### src/rtl/key_irq_ctrl.sv
// Six-key debounce/auto-repeat front end feeding a single-vector interrupt requester.
// Events latch into pending flags; an IDLE/REQ/GUARD handshake serves them lowest index first.
module key_irq_ctrl #(
    parameter int unsigned DEB_TICKS = 4,
    parameter int unsigned REP_DELAY = 32,
    parameter int unsigned REP_RATE  = 8,
    parameter int unsigned VEC_BASE  = 2
) (
    input  logic       clk,
    input  logic       rst,
    input  logic       tick,
    input  logic [3:0] btn,
    input  logic       Abtn,
    input  logic       Bbtn,
    input  logic       di,
    input  logic       irq_ack,
    output logic       irq_req,
    output logic [7:0] irq_vec,
    output logic [5:0] keys,
    output logic [5:0] pending,
    output logic       ovr
);
    localparam int unsigned NumKeys = 6;
    localparam int unsigned DebW    = (DEB_TICKS > 1) ? $clog2(DEB_TICKS) : 1;
    localparam int unsigned RepW    = 16;

    localparam logic [DebW-1:0] DebLast  = DebW'(DEB_TICKS - 1);
    localparam logic [RepW-1:0] RepDelay = RepW'(REP_DELAY);
    localparam logic [RepW-1:0] RepRate  = RepW'(REP_RATE);
    localparam logic [RepW-1:0] RepMax   = '1;

    typedef enum logic [1:0] {StIdle, StReq, StGuard} state_e;

    logic [NumKeys-1:0] sync1_q, sync1_d, sync2_q, sync2_d, pressed;
    logic [NumKeys-1:0] keys_q, keys_d, pending_q, pending_d, ev, clr;
    logic [DebW-1:0]    deb_q [NumKeys];
    logic [DebW-1:0]    deb_d [NumKeys];
    logic [RepW-1:0]    rep_q [NumKeys];
    logic [RepW-1:0]    rep_d [NumKeys];
    logic               ovr_q, ovr_d, req_q, req_d, guard_q, guard_d;
    logic [7:0]         vec_q, vec_d;
    logic [2:0]         k_q, k_d, low;
    state_e             state_q, state_d;

    // Raw buttons are active-low; index 0 is Bbtn, 1 is Abtn, 2..5 are btn[0..3].
    assign sync1_d = {btn, Abtn, Bbtn};
    assign sync2_d = sync1_q;
    assign pressed = ~sync2_q;

    always_comb begin
        keys_d = keys_q;
        ev     = '0;
        for (int i = 0; i < NumKeys; i++) begin
            deb_d[i] = deb_q[i];
            rep_d[i] = rep_q[i];
            if (tick) begin
                if (pressed[i] != keys_q[i]) begin
                    if (deb_q[i] == DebLast) begin
                        deb_d[i]  = '0;
                        keys_d[i] = ~keys_q[i];
                        rep_d[i]  = '0;
                        ev[i]     = ~keys_q[i];
                    end else begin
                        deb_d[i] = deb_q[i] + 1'b1;
                    end
                end else begin
                    deb_d[i] = '0;
                end
                // Repeat timing runs only while the key stays down; a saturated count stops repeats.
                if (keys_q[i] && keys_d[i] && (rep_q[i] != RepMax)) begin
                    rep_d[i] = rep_q[i] + 1'b1;
                    if ((rep_d[i] >= RepDelay) && (((rep_d[i] - RepDelay) % RepRate) == '0)) begin
                        ev[i] = 1'b1;
                    end
                end
            end
        end
    end

    always_comb begin
        low = '0;
        for (int i = NumKeys - 1; i >= 0; i--) begin
            if (pending_q[i]) low = 3'(i);
        end
    end

    always_comb begin
        state_d = state_q;
        req_d   = req_q;
        vec_d   = vec_q;
        k_d     = k_q;
        guard_d = guard_q;
        clr     = '0;
        unique case (state_q)
            StIdle: begin
                if ((pending_q != '0) && !di) begin
                    k_d     = low;
                    vec_d   = 8'(VEC_BASE) + {4'b0000, low, 1'b0};
                    req_d   = 1'b1;
                    state_d = StReq;
                end
            end
            StReq: begin
                if (irq_ack) begin
                    clr     = 6'(1) << k_q;
                    req_d   = 1'b0;
                    guard_d = 1'b0;
                    state_d = StGuard;
                end else if (di) begin
                    req_d   = 1'b0;
                    state_d = StIdle;
                end
            end
            StGuard: begin
                if (guard_q) state_d = StIdle;
                else         guard_d = 1'b1;
            end
            default: state_d = StIdle;
        endcase
        // A new event in the same cycle as the ack keeps the flag and is not an overrun.
        pending_d = (pending_q & ~clr) | ev;
        ovr_d     = ovr_q | (|(ev & pending_q & ~clr));
    end

    always_ff @(posedge clk or negedge rst) begin
        if (!rst) begin
            sync1_q   <= '1;
            sync2_q   <= '1;
            keys_q    <= '0;
            pending_q <= '0;
            ovr_q     <= 1'b0;
            state_q   <= StIdle;
            req_q     <= 1'b0;
            vec_q     <= '0;
            k_q       <= '0;
            guard_q   <= 1'b0;
            for (int i = 0; i < NumKeys; i++) begin
                deb_q[i] <= '0;
                rep_q[i] <= '0;
            end
        end else begin
            sync1_q   <= sync1_d;
            sync2_q   <= sync2_d;
            keys_q    <= keys_d;
            pending_q <= pending_d;
            ovr_q     <= ovr_d;
            state_q   <= state_d;
            req_q     <= req_d;
            vec_q     <= vec_d;
            k_q       <= k_d;
            guard_q   <= guard_d;
            for (int i = 0; i < NumKeys; i++) begin
                deb_q[i] <= deb_d[i];
                rep_q[i] <= rep_d[i];
            end
        end
    end

    assign irq_req = req_q;
    assign irq_vec = vec_q;
    assign keys    = keys_q;
    assign pending = pending_q;
    assign ovr     = ovr_q;

endmodule

### config.mk
export PLATFORM = ihp-sg13g2
export DESIGN_NAME = key_irq_ctrl
export DESIGN_NICKNAME = d
export VERILOG_FILES = /design/src/rtl/key_irq_ctrl.sv
export SDC_FILE = /design/constraint.sdc
export NUM_CORES = 1
export LEC_CHECK = 0
export BUFFER_PORTS_ARGS = -buffer_cell sg13g2_buf_2
export CAP_MARGIN = 20
export CORE_MARGIN = 20
export CORE_UTILIZATION = 30
export DETAILED_ROUTE_END_ITERATION = 7
export PLACE_DENSITY = 0.45
export SYNTH_ARGS = -nofsm -noshare
export SYNTH_HDL_FRONTEND = slang
export SYNTH_SLANG_ARGS = --single-unit
### constraint.sdc
create_clock -name clk -period 3.1 [get_ports clk]
set_input_delay 0.31 -clock clk [delete_from_list [all_inputs] [get_ports clk]]
set_output_delay 0.31 -clock clk [all_outputs]
set_load 0.05 [all_outputs]
### ihp-sg13g2_excerpts/config.mk
# From ihp-sg13g2/config.mk (excerpt)
# The design's config.mk overrides what is set with ?=.
export DONT_USE_CELLS += \
sg13g2_lgcp_1 \
sg13g2_sighold \
sg13g2_slgcp_1 \
sg13g2_dfrbp_2
export MIN_ROUTING_LAYER    ?= Metal2
export MAX_ROUTING_LAYER    ?= Metal5
### ihp-sg13g2_excerpts/tech.lef
# From ihp-sg13g2/lef/sg13g2_tech.lef (excerpt)
LAYER Metal1
  TYPE ROUTING ;
  DIRECTION HORIZONTAL ;
  PITCH 0.42 ;
  WIDTH 0.16 ;
END Metal1
LAYER Metal2
  TYPE ROUTING ;
  DIRECTION VERTICAL ;
  PITCH 0.48 ;
  WIDTH 0.20 ;
END Metal2
LAYER Metal3
  TYPE ROUTING ;
  DIRECTION HORIZONTAL ;
  PITCH 0.42 ;
  WIDTH 0.20 ;
END Metal3
LAYER Metal4
  TYPE ROUTING ;
  DIRECTION VERTICAL ;
  PITCH 0.48 ;
  WIDTH 0.20 ;
END Metal4
LAYER Metal5
  TYPE ROUTING ;
  DIRECTION HORIZONTAL ;
  PITCH 0.42 ;
  WIDTH 0.20 ;
END Metal5
# From ihp-sg13g2/lef/sg13g2_stdcell.lef (excerpt)
SITE CoreSite
  CLASS CORE ;
  SIZE 0.48 BY 3.78 ;
END CoreSite
### ihp-sg13g2_excerpts/setRC.tcl
# From ihp-sg13g2/setRC.tcl (excerpt)
# Resistance in kohm and capacitance in pF, per um of wire. Final timing uses extracted values instead.
set_layer_rc -layer Metal2 -resistance 2.53519E-03 -capacitance 1.69121E-04
set_layer_rc -layer Metal3 -resistance 1.54329E-03 -capacitance 1.82832E-04
set_layer_rc -layer Metal4 -resistance 6.31424E-04 -capacitance 1.66454E-04
set_layer_rc -layer Metal5 -resistance 6.84051E-04 -capacitance 8.57431E-05
set_wire_rc -signal -resistance 2.07259E-03 -capacitance 1.73072E-04
set_wire_rc -clock -resistance 2.48603E-03 -capacitance 1.44812E-04
### ihp-sg13g2_excerpts/cells.lib
/* Parts of the Liberty data used for synthesis and timing (excerpt, values as in the source).
   Cells: for some kinds of gate, the type with the most total area after synthesis of the first
   run. It also covers part of the worst setup path after synthesis of the first run. Some of that
   path's arcs have their delay table, in full. Further tables are examples, with their first few
   index points only. Other cells, attributes and tables are omitted. */
/* ihp-sg13g2/lib/sg13g2_stdcell_typ_1p20V_25C.lib */
library (sg13g2_stdcell_typ_1p20V_25C) {
  delay_model : table_lookup;
  capacitive_load_unit (1,pf);
  leakage_power_unit : "1pW";
  time_unit : "1ns";
  voltage_unit : "1V";
  nom_temperature : 25;
  nom_voltage : 1.2;
  operating_conditions (sg13g2_stdcell_typ_1p20V_25C) {
    process : 1;
    temperature : 25;
    voltage : 1.2;
  }
  power_lut_template (POWER_7x7ds1) {
    variable_1 : input_transition_time;
    variable_2 : total_output_net_capacitance;
  }
  lu_table_template (TIMING_DELAY_7x7ds1) {
    variable_1 : input_net_transition;
    variable_2 : total_output_net_capacitance;
  }
  power_lut_template (passive_POWER_7x1ds1) {
    variable_1 : input_transition_time;
  }
  cell (sg13g2_a21o_1) {
    area : 12.7008;
    cell_leakage_power : 158.296;
    pin (X) {
      direction : "output";
      function : "((A1*A2)+B1)";
    }
    pin (A1) {
      direction : "input";
      capacitance : 0.00271758;
    }
    pin (A2) {
      direction : "input";
      capacitance : 0.00280734;
    }
    pin (B1) {
      direction : "input";
      capacitance : 0.00263163;
    }
  }
  cell (sg13g2_buf_4) {
    area : 14.5152;
    pin (X) {
      direction : "output";
      function : "A";
      timing () {
        related_pin : "A";
        timing_sense : positive_unate;
        timing_type : combinational;
        cell_rise (TIMING_DELAY_7x7ds1) {
          index_1 ("0.0186, 0.0966, 0.174, 0.3294, 0.6408, 1.263, 2.5074");
          index_2 ("0.001, 0.0936, 0.156, 0.2592, 0.432, 0.72, 1.2");
          values ( \
            "0.0708627, 0.146472, 0.190494, 0.262318, 0.382614, 0.582578, 0.915767", \
            "0.112562, 0.189354, 0.233147, 0.305124, 0.425221, 0.625319, 0.958699", \
            "0.142069, 0.221334, 0.264958, 0.336668, 0.456993, 0.657009, 0.989728", \
            "0.186016, 0.270647, 0.313167, 0.384914, 0.504516, 0.704125, 1.03711", \
            "0.250398, 0.343617, 0.387176, 0.458528, 0.576566, 0.774763, 1.10751", \
            "0.343592, 0.452729, 0.497676, 0.567669, 0.685707, 0.882699, 1.21466", \
            "0.476174, 0.609273, 0.659483, 0.731131, 0.84833, 1.04444, 1.3752" \
          );
        }
      }
    }
    pin (A) {
      direction : "input";
      capacitance : 0.00370215;
    }
  }
  cell (sg13g2_buf_8) {
    area : 23.5872;
    cell_leakage_power : 692.69;
    pin (X) {
      direction : "output";
      function : "A";
    }
    pin (A) {
      direction : "input";
      capacitance : 0.00856578;
    }
  }
  cell (sg13g2_dfrbpq_1) {
    area : 48.9888;
    cell_leakage_power : 510.516;
    pin (Q) {
      direction : "output";
      function : "IQ";
      timing () {
        related_pin : "CLK";
        timing_sense : non_unate;
        timing_type : rising_edge;
        cell_rise (TIMING_DELAY_7x7ds1) {
          index_1 ("0.0186, 0.0966, 0.174, 0.3294, 0.6408, 1.263, 2.5074");
          index_2 ("0.001, 0.0234, 0.039, 0.0648, 0.108, 0.18, 0.3");
          values ( \
            "0.156312, 0.221556, 0.264872, 0.336742, 0.456284, 0.655461, 0.98727", \
            "0.193883, 0.259702, 0.303134, 0.374646, 0.494267, 0.693571, 1.02603", \
            "0.219552, 0.28525, 0.328671, 0.400172, 0.519756, 0.718981, 1.05283", \
            "0.258003, 0.323679, 0.367198, 0.438686, 0.558207, 0.75734, 1.0894", \
            "0.313349, 0.378983, 0.422406, 0.494019, 0.613563, 0.812697, 1.14462", \
            "0.389671, 0.455303, 0.498808, 0.570266, 0.689911, 0.889149, 1.22102", \
            "0.492522, 0.55849, 0.601935, 0.673454, 0.793027, 0.992345, 1.32417" \
          );
        }
      }
    }
    pin (CLK) {
      direction : "input";
      capacitance : 0.00276968;
      internal_power () {
        rise_power (passive_POWER_7x1ds1) {
          index_1 ("0.0186, 0.0966");
          values ( \
            "0.0110468, 0.0106605" \
          );
        }
      }
    }
    pin (D) {
      direction : "input";
      capacitance : 0.00141962;
    }
    pin (RESET_B) {
      direction : "input";
      capacitance : 0.00508666;
    }
    ff (IQ,IQN) {
      clear : "RESET_B'";
      clocked_on : "CLK";
      next_state : "D";
    }
  }
  cell (sg13g2_nand2_1) {
    area : 7.2576;
    cell_leakage_power : 81.2456;
    pin (Y) {
      direction : "output";
      function : "!(A*B)";
    }
    pin (A) {
      direction : "input";
      capacitance : 0.00288593;
    }
    pin (B) {
      direction : "input";
      capacitance : 0.00297812;
    }
  }
  cell (sg13g2_nor3_1) {
    area : 9.072;
    pin (Y) {
      direction : "output";
      function : "!(A+B+C)";
      timing () {
        related_pin : "B";
        timing_sense : negative_unate;
        timing_type : combinational;
        cell_fall (TIMING_DELAY_7x7ds1) {
          index_1 ("0.0186, 0.0966, 0.174, 0.3294, 0.6408, 1.263, 2.5074");
          index_2 ("0.001, 0.0234, 0.039, 0.0648, 0.108, 0.18, 0.3");
          values ( \
            "0.0273602, 0.0768107, 0.110157, 0.165141, 0.257053, 0.410222, 0.665257", \
            "0.0555303, 0.123415, 0.159222, 0.215354, 0.307246, 0.460181, 0.715334", \
            "0.071386, 0.158705, 0.200644, 0.26168, 0.356224, 0.509528, 0.764505", \
            "0.0924749, 0.211859, 0.265388, 0.339547, 0.445844, 0.605727, 0.861685", \
            "0.12004, 0.28928, 0.362413, 0.460102, 0.592818, 0.779161, 1.054", \
            "0.152371, 0.3957, 0.500718, 0.635132, 0.816247, 1.05449, 1.38434", \
            "0.185397, 0.52852, 0.68235, 0.879703, 1.13179, 1.46298, 1.8961" \
          );
        }
      }
    }
    pin (A) {
      direction : "input";
      capacitance : 0.00301098;
    }
    pin (B) {
      direction : "input";
      capacitance : 0.00302226;
    }
    pin (C) {
      direction : "input";
      capacitance : 0.00289876;
    }
  }
  cell (sg13g2_o21ai_1) {
    area : 9.072;
    cell_leakage_power : 126.64;
    pin (Y) {
      direction : "output";
      function : "!((A1+A2)*B1)";
      internal_power () {
        related_pin : "B1";
        rise_power (POWER_7x7ds1) {
          index_1 ("0.0186, 0.0966");
          index_2 ("0.001, 0.0234");
          values ( \
            "0.00172614, 0.00224959", \
            "0.00156982, 0.00200902" \
          );
        }
      }
    }
    pin (A1) {
      direction : "input";
      capacitance : 0.00337155;
    }
    pin (A2) {
      direction : "input";
      capacitance : 0.0033406;
    }
    pin (B1) {
      direction : "input";
      capacitance : 0.00320963;
    }
  }
}
### Yosys cells after proc, flatten, opt, wreduce, memory -nomap -nowiden

Cells that the tools add are included.

| cells by class | value |
|---|---|
| $add $sub $neg | 19 |
| order comparisons | 6 |
| equal/unequal tests | 24 |
| shifts and indexed selects | 1 |
| multiplexer cells | 97 |
| bitwise gates (word level) | 13 |
| reductions and logical operators | 53 |

Operator list:

| operator | number |
|---|---|
| 16-bit two-way mux | 18 |
| 16-bit by 1-bit adder with 16-bit output, second input constant | 6 |
| 16-bit by 6-bit >= comparator with 1-bit output, second input constant | 6 |
| 16-bit logical NOT | 6 |
| 16-bit inequality test, second input constant | 6 |
| 1-bit two-way mux | 52 |
| 2-bit two-way mux | 16 |
| 2-bit nonzero test | 14 |
| 3-bit AND reduction | 8 |
| 1-bit logical AND | 19 |
| 6-bit bitwise AND | 3 |
| 3-bit two-way mux | 6 |
| 3-bit by 1-bit subtractor with 3-bit output, second input constant | 6 |
| 2-bit == test, second input constant | 7 |
| 2-bit by 1-bit adder with 2-bit output, second input constant | 6 |
| 6-bit two-way mux | 2 |
| 6-bit NOT | 2 |
| 1-bit inequality test | 6 |
| 2-bit inequality test, second input constant | 3 |
| 1-bit NOT | 6 |
| 6-bit OR | 1 |
| 2-bit case mux with 3 select lines | 1 |
| 6-bit nonzero test | 1 |
| 6-bit OR reduction | 1 |
| other kinds (9) | 11 |

| storage, ports and cells | value |
|---|---|
| register bits after elaboration | 148 |
| input bits | 11 |
| output and inout port bits | 22 |
| word-level logic and storage cells | 235 |

### Logic depth before layout (Yosys ltp)

Gate-level depths: netlist of the first run.

| depth | value |
|---|---|
| word-level depth | 12 |
| depth in mapped cells | 12 |
| gate-level depth less buffers | 6 |

### Worst setup path before layout of the first run

No wires, ideal clock.

| timing | value |
|---|---|
| path kind | register -> register |
| from | register rep_q[48] (netlist name) |
| to | register rep_q[59] (netlist name) |
| arrival time | 1.238 ns |
| slack | 1.743 ns |
| stages on the path, launching flop included | 13 |
| clock period less this slack | 1.357 ns |
| path through | dfrbpq_1 -> buf_8 -> and4_1 -> buf_2 -> and3_1 -> buf_4 -> a21o_1 -> buf_8 -> or2_1 -> buf_8 -> buf_8 -> nor3_1 -> a21o_1 |

| between the ends | value |
|---|---|
| longest elaborated chain between the ends | 4 |

RTL lines:

| element | RTL line | source |
|---|---|---|
| start, declared | 38 | `logic [RepW-1:0] rep_q [NumKeys];` |
| start signal, assigned by index | 154 | `rep_q[i] <= rep_d[i];` |
| parallel branches: the longest is 4 deep, another holds 16-bit by 1-bit adder with 16-bit output | - |  |

Parallel ways; which one is timed is not known.
A chain may end at the register's enable or synchronous reset.

### Final worst setup path of the first run

| timing | value |
|---|---|
| from | register rep_q[16] (netlist name) |
| to | register rep_q[28] (netlist name) |

The elaborated chain is that of the path after synthesis.

### Use of the excerpt's cells after synthesis of the first run

Instances and area:

| cell type | number | area (um^2) |
|---|---|---|
| dfrbpq_1 | 143 | 7,005.4 |
| o21ai_1 | 151 | 1,369.9 |
| buf_8 | 26 | 613.3 |
| a21o_1 | 46 | 584.2 |
| nand2_1 | 71 | 515.3 |
| nor3_1 | 39 | 353.8 |
| buf_4 | 14 | 203.2 |
| types not in the excerpt (30) | 481 | 4,622.8 |
| all cells | 971 | 15,267.9 |

### Worst setup path after synthesis of the first run, arc by arc

No wires, ideal clock.

| start of the path | value |
|---|---|
| path kind | register -> register |
| launch clock arrival | 0.0000 ns |

Arc by arc:

| cell type | arc | edge in and out | input transition (ns) | load (pF) | arc delay (ns) |
|---|---|---|---|---|---|
| dfrbpq_1 | CLK to Q | rise to rise | 0.0000 | 0.0087 | 0.1698 |
| buf_8 | A to X | rise to rise | 0.0467 | 0.0236 | 0.0784 |
| and4_1 | B to X | rise to rise | 0.0265 | 0.0027 | 0.1368 |
| buf_2 | A to X | rise to rise | 0.0376 | 0.0122 | 0.0825 |
| and3_1 | B to X | rise to rise | 0.0375 | 0.0039 | 0.1162 |
| buf_4 | A to X | rise to rise | 0.0366 | 0.0215 | 0.0973 |
| a21o_1 | A1 to X | rise to rise | 0.0393 | 0.0087 | 0.1146 |
| buf_8 | A to X | rise to rise | 0.0515 | 0.0236 | 0.0807 |
| or2_1 | B to X | rise to rise | 0.0267 | 0.0087 | 0.0784 |
| buf_8 | A to X | rise to rise | 0.0466 | 0.0252 | 0.0790 |
| buf_8 | A to X | rise to rise | 0.0273 | 0.0314 | 0.0720 |
| nor3_1 | B to Y | rise to fall | 0.0294 | 0.0026 | 0.0349 |
| a21o_1 | B1 to X | fall to fall | 0.0340 | 0.0014 | 0.0978 |

| end of the path | value |
|---|---|
| arrival time | 1.2382 ns |
| required time | 2.9811 ns |
| slack | 1.7429 ns |

==> impl_metrics.env, run 1 <==
export IMPL_outcome="finished, violations left"
export IMPL_violations="max-fanout violations"
export IMPL_cts_tree="built"
export IMPL_setup_viol=0
export IMPL_drive_gt1_frac=0.09314
export IMPL_tightest_slew_ns=0.3847
export IMPL_ys_seq_elements=143
export IMPL_finalCritPeriodShare=0.5603
export IMPL_dieArea_mm2=0.07054
export IMPL_path_clk_slew_ns=0.02
export IMPL_cp_arrival_ns=1.99
export IMPL_fp_dieW_um=265.6
export IMPL_ios=33
export IMPL_fin_tns_setup_ns=0
export IMPL_drv_fanout=1
export IMPL_pwr_density_cell_mw_per_mm2=413.4
export IMPL_path_cells="and3_1 -> buf_1 -> nand4_1 -> o21ai_1 -> buf_1 -> buf_1 -> a21oi_1 -> o21ai_1 -> o21ai_1"
export IMPL_hp_start="Abtn"
export IMPL_p_sw_frac=0.2630
export IMPL_netlist_instances=971
export IMPL_hold_path_class="in -> reg"
export IMPL_synth_area_mm2=0.01527
export IMPL_dpl_cell_area_mm2=0.01464
export IMPL_crit_type="reg -> reg"
export IMPL_antennaDiodeCount=0
export IMPL_fin_crit_ns=1.737
export IMPL_end_kind="flop"
export IMPL_initial_utilization=0.3094
export IMPL_fmax_mhz=575.7
export IMPL_rows=58
export IMPL_clockPowerShare=0.331
export IMPL_tapcell_inserted=0
export IMPL_grt_usage=0.05303
export IMPL_yosysWarnings=1
export IMPL_finalWeightedCongestion=0.4667
export IMPL_clk_latency_ns=0.37
export IMPL_drt_iter0_markers=329
export IMPL_crit_required_ns=3.35
export IMPL_mostFrequentLayoutCells="o21ai_1 (151), dfrbpq_1 (143), nand2_1 (71)"
export IMPL_syn_to_final_growth_pct=6.358
export IMPL_drt_total_wl_mm=27.64
export IMPL_vias=6760
export IMPL_synthTopCellsByArea="dfrbpq_1 (46%), o21ai_1 (9.0%), buf_8 (4.0%)"
export IMPL_max_vdd_ir_drop_v=0.004180
export IMPL_antenna_left=0
export IMPL_yosysSeqAreaShare=0.4588
export IMPL_fp_coreArea_mm2=0.04936
export IMPL_max_cap_violations=0
export IMPL_grt_max_degree=17
export IMPL_hpwl_mm=20.06
export IMPL_finalNonFillerCells=1020
export IMPL_power_share_combinational=0.188
export IMPL_port_buffers=27
export IMPL_cts_max_path_buffers=3
export IMPL_cts_setup_buffers=0
export IMPL_fin_nets=1018
export IMPL_synth_ff_type="dfrbpq_1"
export IMPL_hold_viol_final=0
export IMPL_grt_overflow=0
export IMPL_cp_slowest_cell="o21ai_1"
export IMPL_synth_top_area_frac=0.4588
export IMPL_finish_instance_area_mm2=0.01624
export IMPL_p_leak_nw=2148
export IMPL_cts_buffers=49
export IMPL_grt_pass1_wl_mm=44.24
export IMPL_final_common_cell="o21ai_1"
export IMPL_ys_types=37
export IMPL_avgSynthCellArea_um2=15.72
export IMPL_yosys_area_top_type="dfrbpq_1"
export IMPL_rsz0062_at_grt="no"
export IMPL_grt_pass1_vias=6914
export IMPL_post_route_util=0.3290
export IMPL_clock_root_buffer="buf_8"
export IMPL_dp_cells=955
export IMPL_r2r_start="rep_q[16]"
export IMPL_route_detailed_drc=0
export IMPL_slew_headroom=0.8466
export IMPL_cts_sinks=143
export IMPL_drtPass1Iterations=4
export IMPL_p_switching_mw=1.766
export IMPL_vias_per_cell=6.627
export IMPL_die_h_um=265.6
export IMPL_antenna_found_initial=0
export IMPL_htree_levels=5
export IMPL_cpPeakStageDelay_ns=0.28
export IMPL_skew_ns=0.01022
export IMPL_p_int_mw=4.946
export IMPL_path_max_fanout=8
export IMPL_routedWlPerCell_um=27.10
export IMPL_seq_power_share=0.481
export IMPL_cp_start_kind="flop"
export IMPL_drv_slew=0
export IMPL_ctsResizeCount=0
export IMPL_crit_path_start="rep_q[16]"
==> path summary, 6_finish.rpt <==
| path | depth (start not counted) | slack, ns | to |
|---|---|---|---|
| max | 9 | 1.36 | rep_q[28] |
| min | 2 | 0.05 | sync1_q[1] |
| max reg2reg | 9 | 1.36 | rep_q[28] |
| min reg2reg | 0 | 0.19 | sync2_q[0] |
| max in group asynchronous | 5 | 2.07 | rep_q[27] |
| min in group asynchronous | 1 | 0.21 | rep_q[40] |
==> sequential cells by signal, indices dropped and copies added, names as in the netlist <==
name	flops
guard_q	1
sync2_q	6
keys	6
pending	6
deb_q	12
k_q	3
state_q	2
sync1_q	6
ovr	1
rep_q	96
irq_vec	3
irq_req	1
==> cells in the mapped netlist (all sizes together), types with 2 or more instances <==
master	n
a21o	46
nand3b	24
nand3	50
dfrbpq	143
and4	11
nor2	64
a22oi	8
xor2	5
and3	16
xnor2	2
nand2	75
mux2	11
nand2b	24
nand4	32
inv	42
nor2b	11
nor4	20
or3	8
or2	10
and2	19
a21oi	47
nor3	42
buf	104
a221oi	4
o21ai	151
==> repair_timing <==
item | 4_1_cts | 5_1_grt
endpoints found under the hold margin | 0 | 1
endpoints found under the setup margin | 0 | 0
hold buffers | 0 | 1
==> metal layers <==
layer	up-vias	wire length (um)	global-route usage
Metal1	3570	-	-
Metal2	3133	14810	0.1297
Metal3	57	12470	0.08665
Metal4	0	357	0
Metal5	-	0	0
==> power by group through the flow <==
stage / Combinational (mW) / Clock [mW] / Sequential (mW)
floorplan: 1.10 / 0 / 3.24
global placement: 1.27 / 0 / 3.25
detailed placement: 1.28 / 0 / 3.25
CTS: 1.28 / 2.27 / 3.23
global route: 1.42 / 2.36 / 3.28
finish: 1.26 / 2.22 / 3.23
==> stage by stage <==
step | setup WS, ns | power (mW) | hold slack, ns
floorplan | 1.743 | 4.335 | 0.1836
global placement | 1.249 | 4.526 | 0.1846
detailed placement | 1.212 | 4.528 | 0.1842
CTS | 1.395 | 6.783 | 0.01872
global route | 1.116 | 7.061 | 0.009277
finish | 1.363 | 6.714 | 0.04920
==> worst max-delay path: cells and delay by family, from the launching register on <==
| kind | cells | cell delay, ns |
|---|---|---|
| buffers and inverters | 3 | 0.54 |
| flip-flops | 1 | 0.23 |
| AND/OR/NAND/NOR | 2 | 0.36 |
| AO/OA/AOI/OAI | 4 | 0.50 |
==> final cells by class <==
class,instances,area (um2)
tie cells,5,36.29
repair buffers,85,675.0
clock buffers,49,1504
fillers,3235,33120
multi-input cells,681,6706
clock inverters,15,81.65
flip-flops and latches,143,7005
inverters,42,230.4
==> kinds of logic (layout without fill, tap and decap cells) <==
| group | count (synthesis) | count (layout) | synth area share |
|---|---|---|---|
| buffers and inverters | 146 | 191 | 0.1015 |
| muxes | 11 | 11 | 0.01307 |
| AOI/OAI and AO/OA | 256 | 256 | 0.1672 |
| other | 1 | 5 | 0.0004754 |
| DFF | 143 | 143 | 0.4588 |
| xor gates and xnor gates | 7 | 7 | 0.006655 |
| and+or+nand+nor | 407 | 407 | 0.2523 |
No activity file was read; power rests on OpenSTA's default activity.
==> run 2: changes to the inputs <==
==> constraint.sdc (replaced) <==
create_clock -name clk -period 1.7 [get_ports clk]
set_input_delay 0.17 -clock clk [delete_from_list [all_inputs] [get_ports clk]]
set_output_delay 0.17 -clock clk [all_outputs]
set_load 0.05 [all_outputs]
==> impl_metrics.env, run 2 (synthesis gave the netlist of run 1 again) <==
export IMPL_grt_overflow=0
export IMPL_p_leak_nw=2124
export IMPL_antennaDiodeCount=0
export IMPL_drt_iter0_markers=267
export IMPL_htree_levels=5
export IMPL_cts_buffers=49
export IMPL_final_common_cell="o21ai_1"
export IMPL_clock_root_buffer="buf_8"
export IMPL_max_cap_violations=0
export IMPL_clk_latency_ns=0.37
export IMPL_top_regs="rep_q x96, deb_q x12"
export IMPL_tightest_slew_ns=0.3706
export IMPL_path_max_fanout=7
export IMPL_cts_tree="built"
export IMPL_cpLargestDelayFamily="simple AND/OR/NAND/NOR gates"
export IMPL_path_cells="nand3_1 -> nor4_1 -> nand3_1 -> and4_1 -> a221oi_1 -> nand4_1"
export IMPL_route_detailed_drc=0
export IMPL_crit_required_ns=1.92
export IMPL_rows=58
export IMPL_port_buffers=27
export IMPL_grt_pass1_vias=7106
export IMPL_cpPeakStageDelay_ns=0.38
export IMPL_die_h_um=265.6
export IMPL_antenna_left=0
export IMPL_dieArea_mm2=0.07054
export IMPL_fin_nets=1049
export IMPL_cp_arrival_ns=1.75
export IMPL_largest_register="rep_q"
export IMPL_grt_max_degree=17
export IMPL_vias_per_cell=6.544
export IMPL_cts_max_path_buffers=3
export IMPL_hpwl_mm=20.15
export IMPL_fmax_mhz=654.8
export IMPL_crit_type="reg -> reg"
export IMPL_fp_coreArea_mm2=0.04936
export IMPL_skew_ns=0.004402
export IMPL_cpMostUsedCell="nand3_1"
export IMPL_initial_utilization=0.3094
export IMPL_max_vdd_ir_drop_v=0.01775
export IMPL_drv_slew=0
export IMPL_cp_start_kind="flop"
export IMPL_fin_tns_setup_ns=0
export IMPL_mostFrequentLayoutCells="o21ai_1 (151), dfrbpq_1 (143), nand2_1 (71)"
export IMPL_drt_total_wl_mm=27.98
export IMPL_drive_gt1_frac=0.1037
export IMPL_hold_viol_final=0
export IMPL_violations="max-fanout violations"
export IMPL_antenna_found_initial=0
export IMPL_slew_headroom=0.8522
export IMPL_cp_slowest_cell="nor4_1"
export IMPL_dp_cells=977
export IMPL_tapcell_inserted=0
export IMPL_fin_crit_ns=1.527
export IMPL_grt_pass1_wl_mm=44.88
export IMPL_cts_sinks=143
export IMPL_vias=6878
export IMPL_crit_path_start="rep_q[32]"
export IMPL_r2r_start="rep_q[32]"
export IMPL_pwr_density_cell_mw_per_mm2=744.6
export IMPL_path_clk_slew_ns=0.03
export IMPL_finalWeightedCongestion=0.4661
export IMPL_outcome="finished, violations left"
export IMPL_finalCritPeriodShare=0.8983
export IMPL_hold_path_class="in -> reg"
export IMPL_drv_fanout=1
export IMPL_drtPass1Iterations=6
export IMPL_fillers=3272
export IMPL_setup_viol=0
export IMPL_grt_usage=0.05344
export IMPL_ios=33
export IMPL_routedWlPerCell_um=26.62
export IMPL_hp_start="tick"
export IMPL_largest_register_ffs=96
export IMPL_fp_dieW_um=265.6
export IMPL_seq_area_mm2=0.007005
export IMPL_finalNonFillerCells=1051
export IMPL_ctsResizeCount=0
export IMPL_end_kind="flop"
export IMPL_rsz0062_at_grt="no"
export IMPL_syn_to_final_growth_pct=8.544
export IMPL_crit_buf_inv=0
export IMPL_multi_input_area_mm2=0.006706
## run 2: cell count changes in the layout (fill, tap and decap cells not counted)
cell / previous run / this run
buf_8: 33 / 35
dlygate4sd3_1: 1 / 7
buf_1: 57 / 68
buf_2: 27 / 39
## run 2: metal layers
metal | up-vias | wire (um) | track usage
Metal5 | - | 0 | 0
Metal3 | 55 | 12490 | 0.08655
Metal2 | 3195 | 15310 | 0.1313
Metal4 | 0 | 179 | 0.0004306
Metal1 | 3628 | - | -
## run 2: report_power, final
group / internal [mW] / switching [mW] / total [mW]
sequential: 5.38 / 0.498 / 5.88
clock: 2.81 / 1.25 / 4.07
combinational: 0.876 / 1.52 / 2.39
total: 9.07 / 3.27 / 12.3
## run 2: cell type report
class / count / area share
sequential: 143 / 0.4227
clock buffer: 49 / 0.09076
multi-input combinational: 681 / 0.4046
timing repair buffer: 116 / 0.06087
tie: 5 / 0.002190
inverter: 42 / 0.01390
clock inverter: 15 / 0.004927
## run 2: timing repair
| item | 4_1_cts | 5_1_grt |
|---|---|---|
| hold buffers | 7 | 0 |
| setup buffers | 0 | 3 |
| setup endpoints to repair | 0 | 1 |
| endpoints found under the hold margin | 7 | 0 |
## run 2: worst min-delay path: cells and delay by family
family / cells / cell delay (ns)
buf+inv: 1 / 0.08
simple gates: 1 / 0.07
compound gates: 1 / 0.06
## run 2: worst paths after layout
check	end	cells after the start	slack, ns
max	ovr	6	0.17
min	keys[0]	3	0.05
max reg2reg	ovr	6	0.17
min reg2reg	sync2_q[1]	0	0.19
max in group asynchronous	rep_q[2]	3	1.05
min in group asynchronous	rep_q[67]	1	0.12
## run 2: metrics by stage
step / cell area, um2 / util / total power [mW] / hold WS, ns / setup slack (ns)
global route: 16570 / 0.3358 / 12.95 / 0.03143 / 0.04921
CTS: 16550 / 0.3353 / 12.45 / 0.01811 / 0.1606
finish: 16570 / 0.3358 / 12.34 / 0.04526 / 0.1728
global placement: 14850 / 0.3009 / 8.322 / 0.1841 / 0.1691
floorplan: 15300 / - / 7.906 / 0.1836 / 0.3429
detailed placement: 14850 / 0.3009 / 8.316 / 0.1842 / 0.1867
==> run 3: changes to the inputs <==
--- a/config.mk
+++ b/config.mk
@@ -11,6 +11,7 @@
 export CORE_UTILIZATION = 30
 export DETAILED_ROUTE_END_ITERATION = 7
 export PLACE_DENSITY = 0.45
+export REMOVE_ABC_BUFFERS = 1
 export SYNTH_ARGS = -nofsm -noshare
 export SYNTH_HDL_FRONTEND = slang
 export SYNTH_SLANG_ARGS = --single-unit
==> impl_metrics.env, run 3 (synthesis gave the netlist of run 1 again) <==
export IMPL_htree_levels=5
export IMPL_fp_coreArea_mm2=0.04936
export IMPL_antenna_found_initial=0
export IMPL_ctsResizeCount=0
export IMPL_cts_max_path_buffers=3
export IMPL_drv_fanout=1
export IMPL_end_kind="flop"
export IMPL_cp_start_kind="flop"
export IMPL_cpPeakStageDelay_ns=0.28
export IMPL_final_common_cell="o21ai_1"
export IMPL_hold_path_class="in -> reg"
export IMPL_setup_ws_ns=0.1296
export IMPL_hold_viol_final=0
export IMPL_hold_end="state_q[0]"
export IMPL_violations="max-fanout violations"
export IMPL_finalCritPeriodShare=0.9237
export IMPL_path_clk_slew_ns=0.03
export IMPL_crit_required_ns=1.94
export IMPL_drtPass1Iterations=4
export IMPL_clock_root_buffer="buf_8"
export IMPL_initial_utilization=0.3094
export IMPL_fin_crit_ns=1.570
export IMPL_grt_overflow=0
export IMPL_drt_total_wl_mm=27.21
export IMPL_largest_register="rep_q"
export IMPL_finish_instance_area_mm2=0.01651
export IMPL_cts_buffers=49
export IMPL_ff2ff_setup_slack_ns=0.13
export IMPL_max_cap_violations=0
export IMPL_largest_register_ffs=96
export IMPL_r2r_end="rep_q[10]"
export IMPL_routedWlPerCell_um=25.99
export IMPL_path_max_fanout=8
export IMPL_holdPathStages=3
export IMPL_fin_nets=1045
export IMPL_cp_slowest_cell="nor4_2"
export IMPL_grt_pass1_wl_mm=43.66
export IMPL_drive_gt1_frac=0.09647
export IMPL_cpMostUsedCell="o21ai_1"
export IMPL_antenna_left=0
export IMPL_route_detailed_drc=0
export IMPL_p_leak_nw=2135
export IMPL_drt_iter0_markers=326
export IMPL_antennaDiodeCount=0
export IMPL_total_power_mw=12.28
export IMPL_crit_type="reg -> reg"
export IMPL_top_regs="rep_q x96, deb_q x12"
export IMPL_port_buffers=27
export IMPL_clk_latency_ns=0.37
export IMPL_route_metal3_wl_mm=12.28
export IMPL_wl_metal2_mm=14.70
export IMPL_hpwl_mm=19.88
export IMPL_place_ws_ns=0.1746
export IMPL_ios=33
export IMPL_worstRegToRegCells=8
export IMPL_cts_sinks=143
export IMPL_vias_per_cell=6.482
export IMPL_setup_viol=0
export IMPL_fp_dieW_um=265.6
export IMPL_grt_pass1_vias=6942
export IMPL_finalWeightedCongestion=0.4734
export IMPL_rows=58
export IMPL_syn_to_final_growth_pct=8.140
export IMPL_rsz0062_at_grt="no"
export IMPL_grt_max_degree=17
export IMPL_vias=6787
export IMPL_pwr_density_cell_mw_per_mm2=743.6
export IMPL_fin_tns_setup_ns=0
export IMPL_skew_ns=0.005697
export IMPL_tapcell_inserted=0
export IMPL_drv_slew=0
export IMPL_die_h_um=265.6
export IMPL_wl_metal4_um=229
export IMPL_r2r_start="rep_q[3]"
export IMPL_dpl_cell_area_mm2=0.01481
export IMPL_grt_usage=0.05191
export IMPL_slew_headroom=0.8433
export IMPL_hp_start="irq_ack"
export IMPL_cp_arrival_ns=1.81
export IMPL_outcome="finished, violations left"
export IMPL_tightest_slew_ns=0.3928
export IMPL_path_cells="nand4_1 -> nor4_2 -> a21oi_2 -> o21ai_1 -> buf_1 -> buf_1 -> o21ai_1 -> o21ai_1"
export IMPL_hold_ws_ns=0.05651
export IMPL_dieArea_mm2=0.07054
export IMPL_mostFrequentLayoutCells="o21ai_1 (151), dfrbpq_1 (143), buf_1 (72)"
export IMPL_max_vdd_ir_drop_v=0.01400
export IMPL_fmax_mhz=636.8
export IMPL_cts_tree="built"
[run 3: cell count changes in the layout (fill, tap and decap cells not counted), sizes merged]
cell,delta
buf,-4
[run 3: how the worst max path moves through the flow]
stage	startpoint	endpoint	slack, ns	cells after the start
after floorplan	rep_q[16]	rep_q[23]	0.13	6
after global placement	rep_q[3]	rep_q[8]	0.19	8
after CTS	rep_q[3]	rep_q[9]	0.15	8
after detailed placement	rep_q[6]	rep_q[10]	0.17	8
final	rep_q[3]	rep_q[10]	0.13	8
after global routing	rep_q[3]	rep_q[10]	0.01	8
[run 3: critical path: cells and delay by family (launching register included)]
kind	cells	cell delay [ns]
DFF	1	0.23
AOI/OAI and AO/OA	4	0.43
buffers and inverters	2	0.34
and+or+nand+nor	2	0.43
[run 3: final cells by class]
type | count | area, um2
tie cells | 5 | 36.29
flip-flops and latches | 143 | 7005
repair buffers | 112 | 947.1
clock inverters | 15 | 81.65
fillers | 3217 | 32840
inverters | 42 | 230.4
multi-input cells | 681 | 6706
clock buffers | 49 | 1504
[run 3: metrics by stage]
stage               instances  utilization
global route             1047       0.3345
global placement          976       0.3001
CTS                      1047       0.3345
detailed placement        976       0.3001
floorplan                 871            -
finish                   1047       0.3345
[run 3: metal layers]
metal   vias to the layer above  GRT usage  part of all wire
Metal2                     3096     0.1253              0.54
Metal3                       63    0.08616              0.45
Metal1                     3628          -                 -
Metal4                        0          0            0.0084
Metal5                        -          0                 0
[run 3: repair_timing]
item	CTS	global route
hold buffers	7	0
endpoints found under the hold margin	7	0
setup buffers	0	0
[run 3: report_power, final]
group	switching (mW)	internal, mW
Sequential	0.498	5.38
Combinational	1.50	0.860
Clock	1.22	2.81
Total	3.22	9.06
